## src/rtl/cosh_series_ctrl_pkg.sv

```systemverilog
// cosh_series_ctrl_pkg: shared state encoding and fixed-point constants for the cosh series controller.
package cosh_pkg;
    typedef enum logic [2:0] {IDLE, SQUARE, MUL_X, MUL_C, DONE} state_t;
    localparam int FRAC_BITS = 8;
    localparam logic [9:0] ONE_2P8 = 10'h100;
    localparam int LUT_DEPTH = 8;
endpackage

```

## src/rtl/cosh_series_ctrl_if.sv

```systemverilog
// cosh_series_ctrl_if: requester handshake plus the external coefficient LUT port.
interface cosh_series_ctrl_if;
    logic       start;
    logic [7:0] x;
    logic       ready;
    logic       done;
    logic [9:0] result;
    logic [2:0] lut_adr;
    logic [7:0] lut_data;
    modport master(output start, x, lut_data, input ready, done, result, lut_adr);
    modport slave(input start, x, lut_data, output ready, done, result, lut_adr);
endinterface

```

## src/rtl/cosh_series_ctrl.sv

```systemverilog
// cosh_series_ctrl: iterative 2.8 fixed-point cosh(x) via x^2 and LUT coefficients on one shared term.
module cosh_series_ctrl
    import cosh_pkg::*;
#(
    parameter int N_TERMS = LUT_DEPTH
) (
    input logic              clk,
    input logic              rst,
    cosh_series_ctrl_if.slave bus
);
    localparam logic [2:0] LAST_K = 3'(N_TERMS - 1);
    state_t     r_state;
    logic [7:0] r_x;
    logic [7:0] r_x2;
    logic [8:0] r_term;
    logic [9:0] r_acc;
    logic [2:0] r_k;
    logic       r_ready;
    logic       r_done;
    logic [9:0] r_result;
    logic [7:0] w_x2;
    logic [8:0] w_tx;
    logic [8:0] w_t;
    logic [9:0] w_sum;
    assign w_x2  = 8'((16'(r_x) * 16'(r_x)) >> FRAC_BITS);
    assign w_tx  = 9'((17'(r_term) * 17'(r_x2)) >> FRAC_BITS);
    assign w_t   = 9'((17'(r_term) * 17'(bus.lut_data)) >> FRAC_BITS);
    assign w_sum = r_acc + 10'(w_t);
    assign bus.ready   = r_ready;
    assign bus.done    = r_done;
    assign bus.result  = r_result;
    assign bus.lut_adr = r_k;
    // Final sum is latched together with done so the result is valid in the done cycle.
    always_ff @(posedge clk) begin
        if (rst) begin
            r_state  <= IDLE;
            r_x      <= '0;
            r_x2     <= '0;
            r_term   <= '0;
            r_acc    <= '0;
            r_k      <= '0;
            r_ready  <= 1'b1;
            r_done   <= 1'b0;
            r_result <= '0;
        end else begin
            r_done <= 1'b0;
            case (r_state)
                IDLE: if (bus.start) begin
                    r_x     <= bus.x;
                    r_term  <= 9'h100;
                    r_acc   <= ONE_2P8;
                    r_k     <= '0;
                    r_ready <= 1'b0;
                    r_state <= SQUARE;
                end
                SQUARE: begin
                    r_x2    <= w_x2;
                    r_state <= MUL_X;
                end
                MUL_X: begin
                    r_term  <= w_tx;
                    r_state <= MUL_C;
                end
                MUL_C: begin
                    r_term <= w_t;
                    r_acc  <= w_sum;
                    if (r_k == LAST_K) begin
                        r_result <= w_sum;
                        r_done   <= 1'b1;
                        r_state  <= DONE;
                    end else begin
                        r_k     <= r_k + 3'd1;
                        r_state <= MUL_X;
                    end
                end
                DONE: begin
                    r_ready <= 1'b1;
                    r_state <= IDLE;
                end
                default: r_state <= IDLE;
            endcase
        end
    end
endmodule
```

## src/flat_wrapper.sv

```systemverilog
// flat-port wrapper written by rule: the top's interface ports become plain ports
module cosh_series_ctrl_flat import cosh_pkg::*;
#(
    parameter int N_TERMS = LUT_DEPTH
)
  (clk, rst, bus_start, bus_x, bus_lut_data, bus_ready, bus_done, bus_result, bus_lut_adr);
  cosh_series_ctrl_if bus_i ();
  input logic clk;
  input logic rst;
  input wire logic [$bits(bus_i.start)-1:0] bus_start;
  input wire logic [$bits(bus_i.x)-1:0] bus_x;
  input wire logic [$bits(bus_i.lut_data)-1:0] bus_lut_data;
  output wire logic [$bits(bus_i.ready)-1:0] bus_ready;
  output wire logic [$bits(bus_i.done)-1:0] bus_done;
  output wire logic [$bits(bus_i.result)-1:0] bus_result;
  output wire logic [$bits(bus_i.lut_adr)-1:0] bus_lut_adr;
  assign bus_i.start = bus_start;
  assign bus_i.x = bus_x;
  assign bus_i.lut_data = bus_lut_data;
  assign bus_ready = bus_i.ready;
  assign bus_done = bus_i.done;
  assign bus_result = bus_i.result;
  assign bus_lut_adr = bus_i.lut_adr;
  cosh_series_ctrl #(.N_TERMS(N_TERMS)) u_core (.clk(clk), .rst(rst), .bus(bus_i));
endmodule
```

## config.mk

```make
export PLATFORM = ihp-sg13g2
export DESIGN_NAME = cosh_series_ctrl_flat
export DESIGN_NICKNAME = d
export VERILOG_FILES = /design/src/rtl/cosh_series_ctrl_pkg.sv /design/src/rtl/cosh_series_ctrl_if.sv /design/src/rtl/cosh_series_ctrl.sv /design/src/flat_wrapper.sv
export SDC_FILE = /design/constraint.sdc
export NUM_CORES = 1
export LEC_CHECK = 0
export BUFFER_PORTS_ARGS = -buffer_cell sg13g2_buf_1
export CORE_UTILIZATION = 40
export DETAILED_ROUTE_END_ITERATION = 12
export GPL_TIMING_DRIVEN = 0
export PLACE_DENSITY = 0.53
export SLEW_MARGIN = 20
export SYNTH_ARGS = -nofsm -noshare
export SYNTH_HDL_FRONTEND = slang
export SYNTH_SLANG_ARGS = --single-unit
```

## constraint.sdc

```tcl
create_clock -name clk -period 7.6 [get_ports clk]
set_clock_uncertainty 0.05 [all_clocks]
set_input_delay 1.52 -clock clk [delete_from_list [all_inputs] [get_ports clk]]
set_output_delay 1.52 -clock clk [all_outputs]
set_load 0.005 [all_outputs]
```

==> run summary, run 1 <==
The run finished with clean final reports. Max-cap violations in this run came to 0. After floorplanning, the core was sized to cover 0.04381 mm². The post-CTS repair timing setup buffer count came out at 0.

The total power divided by cell area is 36.58 mW/mm². The detailed router's first-iteration violation count came out at 531. The sort of element at the start of the critical path is an input port.

The fraction of synthesized cell area taken by the top area cell type came out at 0.1455. The worst setup slack for register-to-register paths came out at 3150 ps. The type of destination of the critical path is a register.

The distinct cell type count of the synthesized netlist is 36. The setup total negative slack came out at 0 ps. The average via count per standard cell is 6.125. The worst hold path begins at u_core.bus.result[0]. The post-layout net count is 1793. The repair_antennas step left the layout with diodes totalling 0. The worst slack on hold paths came out at 252.0 ps. After detailed placement, the total cell area comes to 0.01892 mm². The mux contribution to synthesized area came out at 0.01129.

The shortest clock period the worst path allows after layout came out at 5711 ps. Static timing analysis puts the maximum clock frequency at 0.1751 GHz. The detailed-route wire length per cell is 23.66 µm. The total of cells resized after clock tree synthesis is 0. The critical path class is in -> reg. For this run, the total global-route usage over all layers was measured as 0.09101. In this run the critical register-to-register path is captured at u_core.r_acc[9]. The final RePlAce weighted congestion came out at 0.4688.

The detail route stage leaves a number of antenna-violating nets equal to 0. The arrival time reported for the critical path endpoint is 5690 ps. The wire length of the first global-routing pass is 66.70 mm. The final number of hold-violating endpoints came out at 0.

For this configuration, the core starts out at a cell density of 0.4072. The well tap count came out at 0. The length in cells of the worst reg-to-reg path is 27. The number of sinks on the clock net is 53.

The sequential fraction of the synthesis area came out at 0.1455. The pre-CTS worst setup slack is 1692 ps. The cell count after synthesis came out at 1614. The post-CTS clock slew at the launch and capture registers of the worst setup and hold paths is 30 ps. The total length of routed wires came out at 42.00 mm. The H-tree was split into 3 levels. The deepest clock path buffer count is 2. The share of cells above drive strength 1 is 0.03380. The pin count of the biggest net entering global routing is 9. The most used flip-flop cell after synthesis is sg13g2_dfrbpq_1.

The largest total area in the synthesized netlist belongs to sg13g2_dfrbpq_1. The required time reported for the critical path endpoint is 7580 ps. The length of the first detailed-routing pass in iterations came out at 5. The number of synthesized register bits came out at 53.

Setup repair after global routing left no endpoint under its margin. The most common cell in the netlist is sg13g2_nand2_1. 34 I/O pins were placed. The height of the chip is 246.2 µm.

The share of the clock period used by the worst path after layout is 0.7514. The final non-filler cell total is 1775. The netlist area before placement came out at 0.01784 mm². In this run, placement finished with an instance count of 1763. Buffers placed on the I/O ports in this run total 25.

The design area came out at 0.01915 mm². The worst setup slack after layout came out at 1889 ps. The area overhead of the layout relative to synthesis is 7.343%. Of the total synthesized cell area, the portion taken by XOR and XNOR cells is 0.1806.

The worst hold path terminates at u_core.bus.result[0]. The number of design rule violations left after detail routing is 0. Once layout is complete, the utilization of the core stands at 0.4372. The number of pins exceeding their max-slew limit in the final report is 0.

The path class of the tightest hold or removal check is reg -> reg. TritonCTS built the clock tree. Of the total synthesized cell area, the portion taken by AND, OR, NAND and NOR gates is 0.3483. The power consumption is 0.7005 mW. In this run the tightest slew margin relative to its limit is 0.7972. The estimated wirelength of the detail-placed design is 34.40 mm.

The count of endpoints failing setup in the final report is 0. TritonCTS created 9 clock buffers. The via count of the first global-routing pass is 10640. The maximum ir drop on the vdd rail is 1.432 mV.

In the post-synthesis netlist, the biggest area contributors are sg13g2_dfrbpq_1, sg13g2_xnor2_1, sg13g2_nand2_1, sg13g2_o21ai_1, sg13g2_buf_1. The hold-critical path depth came out at 2. The mean post-synth cell area came out at 11.05 µm². In this run the static leakage power is 1589 nW. The number of synthesis warnings came out at 1. The largest family of logic cells by synthesized area is simple AND/OR/NAND/NOR gates.

The row count is 55. Detailed routing inserted a total of 10870 vias. The initial antenna violation count is 0. The area of the die is 0.06061 mm². The maximum fanout encountered on the critical timing path came out at 8. The commonest cells after synthesis are sg13g2_nand2_1, sg13g2_xnor2_1, sg13g2_buf_1. The number of max-fanout violations in the final report is 0. The pin slew with the least headroom to its limit is 508.6 ps.

The worst reg2reg path startpoint is u_core.r_term[2]. The post-synthesis compound-gate area fraction came to 0.2062. The aggregate global routing overflow came out at 0. The clock insertion delay at the later pin of the skew report is 180 ps. The master cell of the clock root buffer is sg13g2_buf_8. Measured along the x axis, the die boundary spans 246.2 µm. The hold buffer count at CTS is 0.
-- metal layers --
metal	wire [µm]	share of wire	vias up	GRT usage
Metal1	-	-	5662	-
Metal2	21600	0.51	4959	0.2250
Metal3	18890	0.45	242	0.1467
Metal4	1476	0.035	8	0.0005027
Metal5	32	0.00076	-	0
-- registers in the layout (all words and copies together), names as in the netlist --
name	flops
u_core.bus.result	10
u_core.r_acc	10
u_core.r_x2	8
u_core.bus.lut_adr	3
u_core.r_x	8
u_core.bus.ready	1
u_core.r_state	3
u_core.r_term	9
u_core.bus.done	1
-- critical path: stages --
cell and delay (ps):
sg13g2_buf_8 60, sg13g2_buf_16 60, sg13g2_buf_1 190, sg13g2_buf_2 160, sg13g2_buf_1 200, sg13g2_nand4_1 150, sg13g2_o21ai_1 130, sg13g2_a21o_1 120
sg13g2_buf_1 100, sg13g2_a221oi_1 50, sg13g2_or4_1 220, sg13g2_xnor2_1 200, sg13g2_a221oi_1 140, sg13g2_a221oi_1 280, sg13g2_buf_2 190, sg13g2_a21oi_2 70
sg13g2_xnor2_1 260, sg13g2_a221oi_1 210, sg13g2_nand3_1 170, sg13g2_a221oi_1 190, sg13g2_buf_2 130, sg13g2_nand2_2 60, sg13g2_a221oi_1 220, sg13g2_nand3_1 160
sg13g2_o21ai_1 120, sg13g2_buf_4 120, sg13g2_nand2b_2 40, sg13g2_a221oi_1 150
-- where the power goes --
part	internal [mW]	switching, mW	total, mW
Sequential	0.386	0.00145	0.387
Combinational	0.0507	0.0910	0.142
Clock	0.0887	0.0810	0.171
-- layout make-up --
cell class | count | area, µm²
buffer | 187 | 1682
clock buffer | 9 | 212.3
clock inverter | 3 | 16.33
fill | 2918 | 24660
inverter | 44 | 239.5
multi-input combinational | 1329 | 13320
sequential | 53 | 2596
tie | 53 | 384.7
timing repair buffer | 97 | 704.0
-- worst max-delay path by stage --
| stage | startpoint | to | slack [ps] | cells after the start |
|---|---|---|---|---|
| global route | bus_lut_data[3] | u_core.r_acc[9] | 1540 | 28 |
| CTS | bus_lut_data[3] | u_core.r_acc[9] | 1870 | 28 |
| detailed placement | bus_lut_data[3] | u_core.r_acc[9] | 1690 | 28 |
| finish | bus_lut_data[3] | u_core.r_acc[9] | 1890 | 28 |
| global placement | bus_lut_data[5] | u_core.r_acc[9] | 1910 | 26 |
| floorplan | bus_lut_data[2] | u_core.r_acc[9] | 2870 | 28 |
-- cells in the final DEF, fill, tap and decap left out, types with 46 or more instances in the layout --
master and n:
sg13g2_o21ai_1 138, sg13g2_buf_1 245, sg13g2_a22oi_1 49, sg13g2_inv_1 47, sg13g2_xnor2_1 160, sg13g2_xor2_1 62, sg13g2_a21oi_1 98, sg13g2_tiehi 53
sg13g2_nor2_1 145, sg13g2_nand3_1 46, sg13g2_and2_1 67, sg13g2_nand2_1 255, sg13g2_dfrbpq_1 53
-- logic make-up (layout without fill, tap and decap cells) --
kind of cell,after synthesis,count (layout)
multiplexers,10,10
AND/OR/NAND/NOR,738,738
flip-flops,53,53
AO/OA/AOI/OAI,359,359
other,1,53
buffers and inverters,231,340
XOR/XNOR,222,222
Note: power is estimated with default switching activity, not from simulation.
==> inputs of run 2 (changes only) <==
- PLACE_DENSITY: 0.53 -> 0.55
- clock period: 7.6 -> 5.2 ns (I/O delays scaled with it)
==> run 2 against run 1 <==
Effect of this change:
- sequential share of layout area is 0.17 points lower
- cell count is 1.6% higher
- design area is 1.3% higher
- total power is 47% higher
- non-clock buffer count is 28 higher
- combinational power is 50% higher
- worst setup slack worse by 1600 ps
- sequential cell count stayed put
- critical path type unchanged
- critical endpoint is now u_core.bus.result[8]
==> run summary, run 2 (synthesis gave the netlist of run 1 again) <==
The design area is 0.01939 mm² (+1.3%). The via total after detailed routing is 10930 (+0.50%). The number of buffers inserted during clock tree synthesis came out at 9 (unchanged). The detailed-route wire length per cell is 22.90 µm (-3.2%). The maximum fanout encountered on the critical timing path came out at 8 (unchanged). The placed instance count came out at 1763 (unchanged). The estimated wirelength of the detail-placed design is 33.71 mm (-2.0%). The number of placed I/O pins is 34 (unchanged). The number of pins exceeding their max-slew limit in the final report is 0 (unchanged). The area of the die is 0.06061 mm² (unchanged).

The well tap count is 0 (unchanged). The pin slew with the least headroom to its limit is 522.4 ps (+13.80 ps). The deepest clock path buffer count came out at 2 (unchanged). The endpoint identified for the worst register-to-register timing path is u_core.r_term[7]. The hold-critical path depth came out at 2 (unchanged). The antenna diode instance count is 0 (unchanged). The number of design rule violations left after detail routing is 0 (unchanged). The number of max-fanout violations in the final report came out at 0 (unchanged).

The total length of routed wires is 41.30 mm (-1.7%). The x dimension of the die came out at 246.2 µm (unchanged). The final number of hold-violating endpoints came to 0 (unchanged). The total routing resource utilization after global routing is 0.08865 (-0.002350). The row count was 55 (unchanged). The arrival time reported for the critical path endpoint came out at 4900 ps (-790 ps). The via count of the first global-routing pass is 10550 (-0.79%). The total leakage power came out at 1582 nW (-0.44%). The aggregate global routing overflow came to 0 (unchanged).

The clock period could shrink to 4906 ps. The power dissipated by switching net loads is 0.2531 mW (+46%). In the finished design, the share of the clock period the worst path needs comes to 0.9434.

The start point of the critical path is bus_lut_data[3]. The cell-internal power is 0.7728 mW (+47%). The detailed router's first-iteration violation count came out at 665 (+25%). The post-layout net count came out at 1821 (+1.6%). The class of the worst hold path is reg -> reg. The portion of total power attributed to combinational logic is 0.208 (+0.005). The count of buffers inserted at the top-level ports is 25 (unchanged). The initial cell density of the core came out at 0.4072 (unchanged). The wire length of the first global-routing pass is 65.45 mm (-1.9%). The worst setup slack for register-to-register paths is 640 ps (-2510 ps). In this run the most critical hold path is launched from u_core.bus.result[2].

The count of endpoints failing setup in the final report came out at 0 (unchanged). The final-layout fill cell count came to 2914 (-0.14%). Among all stages on the critical path, the largest delay is contributed by sg13g2_a221oi_1. The power consumption came out at 1.027 mW (+47%). The worst register-to-register path begins at u_core.r_term[2].

The post-CTS clock slew at the launch and capture registers of the worst setup and hold paths came out at 30 ps (about the same). The number of sinks on the clock net is 53 (unchanged). In the layout the commonest cells are sg13g2_buf_1, sg13g2_nand2_1, sg13g2_xnor2_1. The headroom to the max-slew limit came out at 0.7917 (-0.005502).

The cell area after placement came out at 0.01892 mm² (unchanged). The run finished with clean final reports. The pin count of the biggest net entering global routing came to 9 (unchanged). The leading cell type in the layout, fill and taps excluded is sg13g2_buf_1.

The sequential cell fraction of total power came out at 0.551 (-0.002). The worst setup path is launched from an input port. The average via count per standard cell was 6.059 (-1.1%). The clock insertion delay at the later pin of the skew report is 180 ps (about the same). The length of the first detailed-routing pass in iterations came out at 4 (-1).

The height of the chip came to 246.2 µm (unchanged). The total power divided by cell area came out at 52.99 mW/mm² (+45%). The final RePlAce weighted congestion came to 0.4769 (+1.7%).

CTS placed an instance of sg13g2_buf_8 at the clock tree root. The count of maximum capacitance violations came to 0 (unchanged). The critical path class is in -> reg. The biggest cell delay along the critical path came out at 330 ps (+50 ps).

The share of cells above drive strength 1 is 0.04049 (+0.006685). The initial antenna violation count came to 0 (unchanged). The depth of the CTS H-tree is 3 (unchanged). The path with the worst hold slack has its endpoint at u_core.bus.result[2]. The final non-filler cell total was 1803 (+1.6%). TritonCTS built the clock tree.

The maximum clock frequency came out at 0.2038 GHz. The maximum ir drop on the vdd rail is 3.039 mV (+110%). The required time reported for the critical path endpoint is 5190 ps (-2390 ps). The proportion of total power due to net switching is 0.2464 (-0.001312). The core outline area is 0.04381 mm² (unchanged). The number of nets still failing antenna checks after routing came out at 0 (unchanged). The type of destination of the critical path is a register. The length in cells of the worst reg-to-reg path is 28 (+3.7%). The clock share of power is 0.241 (-0.003). The area overhead of the layout relative to synthesis came out at 8.685%.
==> run 2: cell types whose count changed in the layout (fill, tap and decap cells not counted), sizes merged <==
cell,before,now
buf,293,321
==> run 2: how the worst max path moves through the flow <==
stage | to | cells after the start
after floorplan | u_core.r_acc[9] | 28
after global placement | u_core.r_acc[9] | 26
after detailed placement | u_core.bus.result[8] | 28
after CTS | u_core.bus.result[8] | 30
after global routing | u_core.r_acc[9] | 30
final | u_core.bus.result[8] | 30
==> run 2: repair_timing <==
item,in CTS,in global routing
hold endpoints to repair,0,0
hold buffers,0,0
resized for setup,0,11
endpoints found under the setup margin,4,9
pin swaps,3,16
setup buffers,3,25
==> run 2: metrics by stage <==
| stage | utilization | worst slack (ps) | setup TNS (ps) | hold WS (ps) |
|---|---|---|---|---|
| 2_1_floorplan | - | 952.5 | 0 | 230.9 |
| 3_3_place_gp | 0.4200 | -0.3930 | -0.3930 | 240.5 |
| 3_5_place_dp | 0.4319 | -279.5 | -1181 | 241.2 |
| 4_1_cts | 0.4377 | 57.03 | 0 | 253.4 |
| 5_1_grt | 0.4426 | -17.12 | -34.12 | 271.1 |
| 6_report | 0.4426 | 294.1 | 0 | 247.5 |
==> run 2: worst max-delay path: cells and delay by family <==
family | cells | cell delay [ps]
xor gates and xnor gates | 4 | 450
AOI/OAI and AO/OA | 8 | 1240
and+or+nand+nor | 7 | 840
buffers and inverters | 11 | 1330
==> run 2: metal layers <==
| metal | track usage | routed length [µm] |
|---|---|---|
| Metal5 | 0 | 0 |
| Metal4 | 0 | 1277 |
| Metal3 | 0.1456 | 18550 |
| Metal2 | 0.2161 | 21470 |
==> run 2: cell type report <==
type | instances | area, µm² | area share
flip-flops and latches | 53 | 2596 | 0.1339
multi-input cells | 1329 | 13320 | 0.6869
tie cells | 53 | 384.7 | 0.01984
inverters | 44 | 239.5 | 0.01235
clock inverters | 3 | 16.33 | 0.0008421
plain buffers | 187 | 1684 | 0.08683
repair buffers | 125 | 938.0 | 0.04838
clock buffers | 9 | 212.3 | 0.01095
==> run 2: power by group through the flow <==
stage               clock network [mW]  registers (mW)  logic, mW
finish                           0.248           0.566      0.213
global route                     0.268           0.566      0.237
CTS                              0.254           0.566      0.207
detailed placement                   0           0.572      0.205
global placement                     0           0.572      0.193
floorplan                            0           0.572      0.146
==> inputs of run 3 (changes only) <==
- CORE_UTILIZATION: 40 -> 51
- PLACE_DENSITY: 0.55 -> 0.68
==> run 3 against run 2 <==
Effect of this change:
- sequential power about the same
- sequential cell count is the same
- worst hold slack worse by 1.9 ps
- combinational power is 2% lower
- die area down 19%
- largest cell class unchanged
- largest power group unchanged
==> run summary, run 3 (synthesis gave the netlist of run 1 again) <==
The estimated wirelength of the detail-placed design is 31.90 mm (-5.4%). The maximum fanout encountered on the critical timing path is 8 (unchanged). By startpoint and endpoint, the worst setup path is classified as in -> reg. The required time reported for the critical path endpoint is 5180 ps (about the same).

The number of buffers inserted during clock tree synthesis is 9 (unchanged). The master cell of the clock root buffer is sg13g2_buf_8. The count of buffers inserted at the top-level ports is 25 (unchanged).

The final number of hold-violating endpoints came out at 0 (unchanged). The proportion of total power due to net switching came out at 0.2424 (-0.003939). The worst setup slack after layout came out at 320.2 ps (+26.12 ps).

The detailed router's first-iteration violation count is 644 (-3.2%). The deepest clock path buffer count is 2 (unchanged). The post-layout net count came out at 1809 (-0.66%). The shortest clock period the worst path allows after layout is 4880 ps (-26.12 ps).

The share of cells above drive strength 1 came out at 0.03685 (-0.003637). In the layout the commonest cells are sg13g2_buf_1, sg13g2_nand2_1, sg13g2_xnor2_1. The worst slack on hold paths is 245.6 ps (-1.874 ps). The aggregate global routing overflow is 0 (unchanged). The headroom to the max-slew limit came out at 0.8059 (+0.01421). The depth of the CTS H-tree is 3 (unchanged). The biggest cell delay along the critical path is 270 ps (-60 ps).

The antenna diode instance count came out at 0 (unchanged). The share of the clock period used by the worst path after layout came to 0.9384 (-0.005023). The number of placed I/O pins came out at 34 (unchanged).

The total power divided by cell area is 52.82 mW/mm² (-0.33%). The worst reg2reg path startpoint is u_core.r_term[2]. The post-CTS clock slew at the launch and capture registers of the worst setup and hold paths is 30 ps (about the same).

The length of the first detailed-routing pass in iterations is 5 (+1). The power consumption is 1.018 mW (-0.90%). The flow ran to the end, and the final reports show no timing, DRC or antenna violations. The design area came out at 0.01928 mm² (-0.57%).

The final non-filler cell total was 1791 (-0.67%). The number of sinks on the clock net is 53 (unchanged). The Metal4 layer wire length in the routed design is 1.874 mm (+47%). The well tap count is 0 (unchanged). The initial cell density of the core came to 0.5159 (+0.1086).

The area overhead of the layout relative to synthesis is 8.065%. The worst setup path is launched from an input port. The power dissipated by switching net loads is 0.2469 mW (-2.5%).

The number of max-fanout violations in the final report is 0 (unchanged). The type of destination of the critical path is a register. The area of the die is 0.04930 mm² (-19%). The routed length on Metal2 is 20.25 mm (-5.7%). The initial antenna violation count came out at 0 (unchanged). The total leakage power was 1025 nW (-35%). The number of pins exceeding their max-slew limit in the final report came out at 0 (unchanged). The via total after detailed routing came out at 11000 (+0.71%). The x dimension of the die is 222.0 µm (-9.8%).

The final RePlAce weighted congestion is 0.4764 (-0.10%). The height of the chip is 222.0 µm (-9.8%). The row count was 49 (-11%). The number of nets still failing antenna checks after routing came out at 0 (unchanged). The core outline area is 0.03458 mm² (-21%).

The maximum clock frequency is 0.2049 GHz (+0.54%). The class of the worst hold path is reg -> reg. The cell-internal power came out at 0.7704 mW (-0.31%).

The count of endpoints failing setup in the final report is 0 (unchanged). The arrival time reported for the critical path endpoint was 4860 ps (-40 ps). The pin count of the biggest net entering global routing is 9 (unchanged). Among all stages on the critical path, the largest delay is contributed by sg13g2_a221oi_1. The wire length on Metal3 is 17.11 mm (-7.7%). The count of maximum capacitance violations came to 0 (unchanged).

The via count of the first global-routing pass is 10560 (+0.10%). The pin slew with the least headroom to its limit is 486.8 ps (-35.64 ps). The utilization after layout is 0.5575 (+0.1149). The total routing resource utilization after global routing came out at 0.1046 (+0.01593). The pre-CTS worst setup slack is -160.8 ps (+118.6 ps). The sequential cell fraction of total power came to 0.556 (+0.005). The average via count per standard cell was 6.143 (+1.4%).

The wire length of the first global-routing pass came out at 63.00 mm (-3.7%). The worst hold path begins at u_core.bus.result[5]. In this run the worst setup path begins at bus_lut_data[2].

The detailed-route wire length per cell was 21.92 µm (-4.3%). The clock share of power is 0.239 (-0.002). The maximum ir drop on the vdd rail was 2.233 mV (-27%). The setup total negative slack is 0 ps (unchanged). The portion of total power attributed to combinational logic came to 0.205 (-0.003).

The placed instance count came to 1763 (unchanged). TritonCTS built the clock tree. The leading cell type in the layout, fill and taps excluded is sg13g2_buf_1. The cell area after placement came to 0.01892 mm² (unchanged). The number of design rule violations left after detail routing was 0 (unchanged).

The clock insertion delay at the later pin of the skew report was 180 ps (about the same). The total length of routed wires is 39.25 mm (-4.9%).
[run 3: changes by cell type in the layout (fill, tap and decap cells not counted), sizes merged]
| cell | before | now |
|---|---|---|
| buf | 321 | 309 |
[run 3: metal layers]
layer   vias to the layer above  GRT usage  part of all wire
Metal4                        2   0.001422             0.048
Metal5                        -          0           0.00028
Metal3                      354     0.1664              0.44
Metal1                     5707          -                 -
Metal2                     4940     0.2598              0.52
[run 3: worst max-delay path, delay by kind of cell]
family,cells,cell delay (ps)
buffers and inverters,9,1060
AOI/OAI and AO/OA,8,1240
and+or+nand+nor,9,1060
xor gates and xnor gates,3,440
[run 3: worst paths after layout]
check / endpoint / slack (ps) / cells past startpoint
hold reg to reg: u_core.bus.result[5] / 250 / 2
setup reg to reg: u_core.r_term[7] / 850 / 28
setup / recovery: u_core.r_acc[9] / 320 / 29
hold / removal: u_core.bus.result[5] / 250 / 2
[run 3: power groups by stage]
| stage | clock [mW] | sequential, mW | combinational (mW) |
|---|---|---|---|
| final | 0.243 | 0.567 | 0.208 |
| after global routing | 0.259 | 0.567 | 0.230 |
| after CTS | 0.247 | 0.566 | 0.202 |
| after detailed placement | 0 | 0.572 | 0.201 |
| after global placement | 0 | 0.572 | 0.188 |
| after floorplan | 0 | 0.572 | 0.146 |
[run 3: timing repair]
action | in CTS | in global routing
gates resized for setup | 0 | 5
setup endpoints to repair | 0 | 7
setup buffers | 0 | 16
hold buffers | 0 | 0
[run 3: layout make-up]
cell class	instances	area (µm²)
fill	2118	15300
clock inverter	3	16.33
multi-input combinational	1329	13320
tie	53	384.7
sequential	53	2596
inverter	44	239.5
timing repair buffer	113	827.4
buffer	187	1684
clock buffer	9	212.3
